`config.mk`:
```
export PLATFORM = asap7
export DESIGN_NAME = bit_pos_decoder
export DESIGN_NICKNAME = d
export VERILOG_FILES = /design/src/rtl/bit_pos_decoder.sv
export SDC_FILE = /design/constraint.sdc
export NUM_CORES = 1
export LEC_CHECK = 0
export ABC_AREA = 1
export BUFFER_PORTS_ARGS = -buffer_cell BUFx2_ASAP7_75t_R
export CAP_MARGIN = 5
export CORE_MARGIN = 1
export CORE_UTILIZATION = 52
export CORNER = TC
export CTS_CLUSTER_SIZE = 40
export DETAILED_ROUTE_END_ITERATION = 10
export HOLD_SLACK_MARGIN = 15.0
export PLACE_DENSITY = 0.74
export SLEW_MARGIN = 10
export SYNTH_ARGS = -nofsm -noshare
export SYNTH_HDL_FRONTEND = slang
export SYNTH_SLANG_ARGS = --single-unit
```
`constraint.sdc`:
```
# times in ps, capacitances in fF
create_clock -name clk -period 250 [get_ports clk]
set_clock_uncertainty 15 [all_clocks]
set_input_delay 12.5 -clock clk [delete_from_list [all_inputs] [get_ports clk]]
set_output_delay 12.5 -clock clk [all_outputs]
set_load 0.5 [all_outputs]
```
`src/rtl/bit_pos_decoder.sv`:
```
// bit_pos_decoder: converts a bit position within a multi-word field element
// into (word index, bit offset) by repeated subtraction of the word width.
// One subtraction per clock keeps the datapath to a single narrow subtractor;
// latency is floor(pos/WORD_W)+1 edges after acceptance.
// All outputs come straight from flops.
module bit_pos_decoder #(
    parameter int unsigned WORD_W  = 18,
    parameter int unsigned MAX_POS = 233
) (
    input  logic       clk,
    input  logic       rstn,
    input  logic       start,
    input  logic [7:0] pos,
    output logic       busy,
    output logic       done,
    output logic [3:0] word_idx,
    output logic [4:0] bit_off,
    output logic       err
);

    // Parameters narrowed once so every compare/subtract is 8 bits wide.
    localparam logic [7:0] WordW8  = 8'(WORD_W);
    localparam logic [7:0] MaxPos8 = 8'(MAX_POS);

    typedef enum logic [1:0] {
        StIdle = 2'd0,
        StSub  = 2'd1,
        StDone = 2'd2
    } state_e;

    state_e     state_q, state_d;
    logic [7:0] rem_q, rem_d;
    logic [3:0] idx_q, idx_d;
    logic [3:0] word_idx_d;
    logic [4:0] bit_off_d;
    logic       err_d;
    logic       busy_d;
    logic       done_d;

    // Next-state, datapath and registered-output next values.
    always_comb begin
        state_d    = state_q;
        rem_d      = rem_q;
        idx_d      = idx_q;
        word_idx_d = word_idx;
        bit_off_d  = bit_off;
        err_d      = err;

        unique case (state_q)
            StIdle: begin
                if (start) begin
                    if (pos > MaxPos8) begin
                        // Out-of-range position: report immediately, no iteration.
                        err_d      = 1'b1;
                        word_idx_d = 4'd0;
                        bit_off_d  = 5'd0;
                        state_d    = StDone;
                    end else begin
                        rem_d   = pos;
                        idx_d   = 4'd0;
                        state_d = StSub;
                    end
                end
            end
            StSub: begin
                if (rem_q >= WordW8) begin
                    rem_d = rem_q - WordW8;
                    idx_d = idx_q + 4'd1;
                end else begin
                    // rem < WORD_W here, so the low 5 bits hold it exactly.
                    word_idx_d = idx_q;
                    bit_off_d  = rem_q[4:0];
                    err_d      = 1'b0;
                    state_d    = StDone;
                end
            end
            StDone: begin
                state_d = StIdle;
            end
            default: begin
                state_d = StIdle;
            end
        endcase

        // Status flags follow the next state so they are flop outputs aligned with it.
        busy_d = (state_d != StIdle);
        done_d = (state_d == StDone);
    end

    // State, working registers and outputs; reset aborts any operation in flight.
    always_ff @(posedge clk or negedge rstn) begin
        if (!rstn) begin
            state_q  <= StIdle;
            rem_q    <= 8'd0;
            idx_q    <= 4'd0;
            busy     <= 1'b0;
            done     <= 1'b0;
            word_idx <= 4'd0;
            bit_off  <= 5'd0;
            err      <= 1'b0;
        end else begin
            state_q  <= state_d;
            rem_q    <= rem_d;
            idx_q    <= idx_d;
            busy     <= busy_d;
            done     <= done_d;
            word_idx <= word_idx_d;
            bit_off  <= bit_off_d;
            err      <= err_d;
        end
    end

endmodule

```
==> impl_results.md, run 1 <==
* CTS tree: done
* Post-synthesis compound-gate area fraction at 0.201
* WP data arrival at 276 ps
* Adder-cell share of the synthesized area at 0
* Final Total Pwr at 0.000842 W
* Area Overhead vs Synth at 42.0%
* Wire length of the first global-routing pass at 723 µm
* Cell variety after synth at 22
* Worst R2R Start: done
* Number of placement rows at 23
* Number of diodes at 0
* Yosys warns at 1
* Die ar. at 71.7 µm²
* Die width at 8.47 µm
* Hold path startpoint: pos[5]
* H-tree depth at 1
* Xor/xnor share of the synthesized area at 0.0295
* Final Slew Violations at 0
* CTS sink cnt at 25
* Vias post-DR at 1693
* Cells after synthesis at 158
* WL/cell at 1.38 µm
* Delay-heaviest family, CP: flip-flops
* CP cell instances: AND2x4 -> NAND3x1 -> OAI21x1 -> BUFx6f -> INVx4 -> NAND2x2 -> NAND2x1
* Worst slew margin at 0.646
* DIE HEIGHT at 8.47 µm
* Vias in the first global route at 1744
* Pwr Density at 27300 nW/µm²
* Maximum fanout along the worst path at 6
* Tightest Pin Transition at 113 ps
* 1st-iter DRT viols at 26
* Syn Std Cell Area at 21.7 µm²
* Antenna violation net count after detailed routing at 0
* Main combinational cell family by area after synthesis: simple AND/OR/NAND/NOR gates
* Global placer's final weighted congestion at 0.483
* CTS root buf: BUFx2
* Port bufs at 22
* R2R Setup Slk at -8 ps
* # setup viols final at 14
* Worst Path Class, Setup: flop to flop
* Outcome: finished, violations left
* Most frequent cells in the layout: BUFx2, DFFASRHQNx1, TIEHIx1
* Worst Hold Depth at 6
* R2r worst-path depth at 7
* CTS Buf Count at 3
* Ports at 23
* M3 wire length at 240 µm
* RSZ-0062 raised after global routing: yes
* Hold crit path type: input port to flop
* Clk buf depth at 2
* Initial core utilization at 0.545
* M4 routed WL at 25 µm
* Register bit count reported by yosys at 25
* Seq/Total Area, Yosys at 0.436
* Setup crit start kind: flop
* Critical path endpoint category: flop
* Total grt overflow at 0
* Commonest non-fill, non-tap cell in the layout: BUFx2
* Failing checks: negative setup slack
* Worst r2r dst: rem_q[7]
* Leak at 23.0 nW
* CP max stage delay at 81 ps
* Post-Syn Area per Cell at 0.138 µm²
* Share of cells above drive strength 1 at 0.487
* Clock Latency Late Sink at 50 ps
* WL M2 at 143 µm
* Worst ir drop on vdd at 0.00955 V
* CP max-delay cell: DFFASRHQNx1
* Largest net degree at the start of global routing at 26
* DRC violations left at 0
* DRT Wirelength at 426 µm
* Fin worst setup slack at -8.45 ps
* Fin. Hold Viols at 0
* Achievable Freq at 3870 MHz
* Critical path buffer and inverter count at 2
* Min cycle time layout at 258 ps
* Vias/cell at 5.48
* Final nets at 275
* Total GRT Usage at 0.0808
* Hold Path End: rem_q[5]
* Final Cycle Share at 1.03
* Clock transition at the registers of the reported paths at 41 ps
* Placed cells at 265
* Required time of the critical path at 268 ps
* Core area at 39.9 µm²
* Non-Filler Instances at 309
* Initial DRT Pass Iterations at 2
* Post-DP HPWL at 298 µm
* Max cap viols at 0
* Post-synthesis simple-gate area fraction at 0.247
[Yosys cell counts, drive strengths merged]
master     instances  share of area
NOR2               7          0.031
DFFASRHQN         25           0.44
OAI21             17          0.091
OA21               4          0.019
NAND3              2          0.015
OR3                1         0.0040
NAND2             26           0.14
AOI21              5          0.027
BUF                3          0.014
OR4                1         0.0047
AO21              16          0.064
TIEHI              1         0.0020
AND2              13          0.052
XOR2               4          0.030
AND3               1         0.0040
INV               32          0.070
[where the power goes]
group / leakage (nW) / total (W) / switching (W) / internal, W
Clock: 0.273 / 0.0000511 / 0.0000347 / 0.0000164
Combinational: 18.7 / 0.000585 / 0.000303 / 0.000282
Sequential: 4.02 / 0.000206 / 0.0000328 / 0.000173
Total: 23.0 / 0.000842 / 0.000370 / 0.000472
[registers in the layout, summed over array words and instances (netlist names)]
name	flops
rem_q	8
bit_off	5
idx_q	4
word_idx	4
busy	1
done	1
err	1
state_q	1
[worst reg2reg max path, delay by kind of cell (launching register included)]
| kind | cells | stage delay, ps |
|---|---|---|
| DFF | 1 | 81 |
| AOI/OAI and AO/OA | 1 | 27 |
| buffers and inverters | 2 | 43 |
| and+or+nand+nor | 4 | 76 |
[worst max path at each step]
stage | cells past startpoint | start | endpoint | slack, ps
floorplan | 7 | rem_q[1] | bit_off[0] | -10
global placement | 7 | done | idx_q[3] | -1
detailed placement | 7 | done | idx_q[2] | -5
CTS | 8 | state_q[0] | rem_q[5] | -5
global route | 7 | rem_q[2] | word_idx[0] | -15
finish | 7 | done | rem_q[7] | -8
[metrics by stage]
step	cell area [µm²]	hold WS [ps]	setup TNS (ps)	utilization	setup slack (ps)
floorplan	22.8	-23.7	-106	-	-9.52
global placement	27.2	18.5	-6.85	0.682	-1.34
detailed placement	27.2	18.8	-30.7	0.682	-5.47
CTS	30.4	15.6	-27.7	0.763	-4.79
global route	30.9	17.8	-206	0.773	-15.0
finish	30.9	17.2	-52.9	0.773	-8.45
[repair_timing]
item	in CTS	in global routing
cloned	1	0
endpoints found under the hold margin	36	0
setup endpoints to repair	19	22
hold buffers	30	0
setup buffers	5	4
pin swaps	3	9
resized for setup	6	2
[layer usage]
| layer | up-vias | track usage | part of all wire |
|---|---|---|---|
| M1 | 670 | - | - |
| M2 | 938 | 0.149 | 0.34 |
| M3 | 68 | 0.196 | 0.56 |
| M4 | 17 | 0.0186 | 0.059 |
| M5 | 0 | 0.0246 | 0.038 |
| M6 | 0 | 0 | 0 |
| M7 | - | 0 | 0 |
[area by class of cell]
| type | instances | area [µm²] |
|---|---|---|
| Fill cell | 213 | 9.04 |
| Tie cell | 25 | 1.09 |
| Multi-Input combinational cell | 97 | 10.6 |
| Tap cell | 46 | 1.34 |
| Clock buffer | 4 | 0.292 |
| Inverter | 32 | 1.57 |
| Timing Repair Buffer | 80 | 6.52 |
| Sequential cell | 25 | 9.48 |
[cells by family after synthesis]
| group | count (synthesis) |
|---|---|
| flops | 25 |
| xor+xnor | 4 |
| simple gates | 51 |
| compound gates | 42 |
| other cells | 1 |
| buf+inv | 35 |
Note: power is estimated with default switching activity, not from simulation.
==> run 2: changes to the inputs <==
==> constraint.sdc (replaced) <==
# times in ps, capacitances in fF
create_clock -name clk -period 250 [get_ports clk]
set_clock_uncertainty 15 [all_clocks]
set_input_delay 25 -clock clk [delete_from_list [all_inputs] [get_ports clk]]
set_output_delay 25 -clock clk [all_outputs]
set_load 0.5 [all_outputs]
==> run 2 against run 1 <==
Effect of this change: the flow still finishes with violations (negative setup slack); wire length shrank 9.9%; count of clock-buffer cells in the layout is the same; utilization shrank 2.3 points; combinational power shrank 5.6%; critical path depth grew 1; final cell count shrank 3.6%; sequential share of layout area grew 0.96 points; non-clock buffer count shrank 11; die area is the same; first-iteration DRC count shrank 27%; design area shrank 3.0%.
==> impl_results.md, run 2 (synthesis gave the netlist of run 1 again) <==
* Outcome: finished, violations left
* Vias in the first global route at 1580
* Clk buf depth at 2
* Worst ir drop on vdd at 0.0102 V
* WP data arrival at 273 ps
* Max FFs per register at 8
* CTS root buf: BUFx2
* # setup viols final at 17
* Total grt overflow at 0
* Share of cells above drive strength 1 at 0.460
* Vias/cell at 5.21
* Die width at 8.47 µm
* Finished Cell Area at 29.9 µm²
* CP max-delay cell: DFFASRHQNx1
* Min cycle time layout at 257 ps
* Fin. Hold Viols at 0
* Wire length of the first global-routing pass at 658 µm
* Number of placement rows at 23
* CTS Buf Count at 3
* Hold crit path type: input port to asynchronous set/reset pin
* Initial DRT Pass Iterations at 2
* Ports at 23
* Hold_ws at 14.3 ps
* Pwr Density at 27000 nW/µm²
* Clock transition at the registers of the reported paths at 41 ps
* Final Slew Violations at 0
* Total GRT Usage at 0.0742
* Post-DP HPWL at 287 µm
* CTS sink cnt at 25
* Setup crit start kind: flop
* Number of diodes at 0
* Sequential Area at 9.48 µm²
* Final nets at 264
* Fin worst setup slack at -7.48 ps
* H-tree depth at 1
* Final Cycle Share at 1.03
* Failing checks: negative setup slack
* WL/cell at 1.29 µm
* Achievable Freq at 3880 MHz
* Most frequent cells in the layout: BUFx2, INVx1, DFFASRHQNx1, TIEHIx1, BUFx3
* Post-DP Area at 27.1 µm²
* DRC violations left at 0
* Global placer's final weighted congestion at 0.476
* Clock Latency Late Sink at 49 ps
* Largest net degree at the start of global routing at 26
* DIE HEIGHT at 8.47 µm
* DRT Wirelength at 384 µm
* Max cap viols at 0
* Port bufs at 22
* Area Overhead vs Synth at 37.7%
* Vias post-DR at 1553
* Area of the multi-input gates at 10.6 µm²
* CTS tree: done
* CP max stage delay at 82 ps
* Largest regs: rem_q (8), bit_off (5)
* Die ar. at 71.7 µm²
* CP cell instances: INVx3 -> NOR2x2 -> INVx3 -> AOI21x1 -> OAI21x1 -> BUFx3 -> NAND2x2 -> OAI21x1
* Required time of the critical path at 265 ps
* Worst slew margin at 0.645
* Antenna violation net count after detailed routing at 0
* Filler cells at 213
* Commonest non-fill, non-tap cell in the layout: BUFx2
* Initial core utilization at 0.545
* Leak at 21.9 nW
* 1st-iter DRT viols at 19
* Maximum fanout along the worst path at 6
* Most flop-heavy register: rem_q
* Worst Path Class, Setup: flop to flop
* Critical path endpoint category: flop
* Core area at 39.9 µm²
* RSZ-0062 raised after global routing: yes
* Tightest Pin Transition at 113 ps
==> run 2: changes by cell type in the layout (fill, tap and decap cells not counted), sizes merged <==
cell / delta
BUF: -11
==> run 2: final cells by class <==
cell class	count	area share
well taps	46	0.0448
clock buffers	4	0.00974
inverters	32	0.0516
flip-flops and latches	25	0.317
multi-input cells	97	0.355
tie cells	25	0.0365
repair buffers	69	0.186
==> run 2: metal layers <==
layer	up-vias	routed length, µm	part of all wire	track usage
M7	-	0	0	0
M6	0	0	0	0
M5	0	15	0.039	0.0239
M4	19	21	0.055	0.0186
M3	59	214	0.56	0.170
M2	827	133	0.35	0.146
M1	648	-	-	-
==> run 2: path summary, 6_finish.rpt <==
kind                            cells after the start       start  slack, ps         end
worst max-delay path                                8        done         -7    rem_q[4]
worst min register to register                      1  bit_off[0]         40  bit_off[0]
min in group clk                                    5      pos[0]         25    rem_q[0]
worst min-delay path                                4        rstn         14  bit_off[4]
max in group asynchronous                           4        rstn        172    rem_q[5]
worst max register to register                      8        done         -7    rem_q[4]
==> run 2: stage by stage <==
stage / power [W] / cells / setup slack, ps / setup TNS (ps) / utilization
floorplan: 0.000583 / 182 / -9.52 / -106 / -
global placement: 0.000700 / 265 / -3.09 / -19.3 / 0.680
detailed placement: 0.000708 / 265 / -5.93 / -49.6 / 0.680
CTS: 0.000805 / 297 / -5.10 / -35.9 / 0.748
global route: 0.000840 / 298 / -15.6 / -209 / 0.750
finish: 0.000808 / 298 / -7.48 / -53.7 / 0.750
==> run 2: critical path: cells and delay by family, from the launching register on <==
family	cells	cell delay, ps
AOI/OAI and AO/OA	3	44
buffers and inverters	3	65
DFF	1	82
and+or+nand+nor	2	31
==> run 2: power by group <==
group           total, W  internal, W  switching (W)
combinational   0.000552     0.000260       0.000291
sequential      0.000206     0.000173      0.0000324
clock          0.0000502    0.0000164      0.0000338
total           0.000808     0.000450       0.000358
==> run 2: repair_timing <==
action | CTS | global route
setup endpoints to repair | 22 | 22
setup buffers | 5 | 2
hold buffers | 23 | 0
endpoints found under the hold margin | 34 | 0
gates resized for setup | 8 | 0
pin swaps | 5 | 6
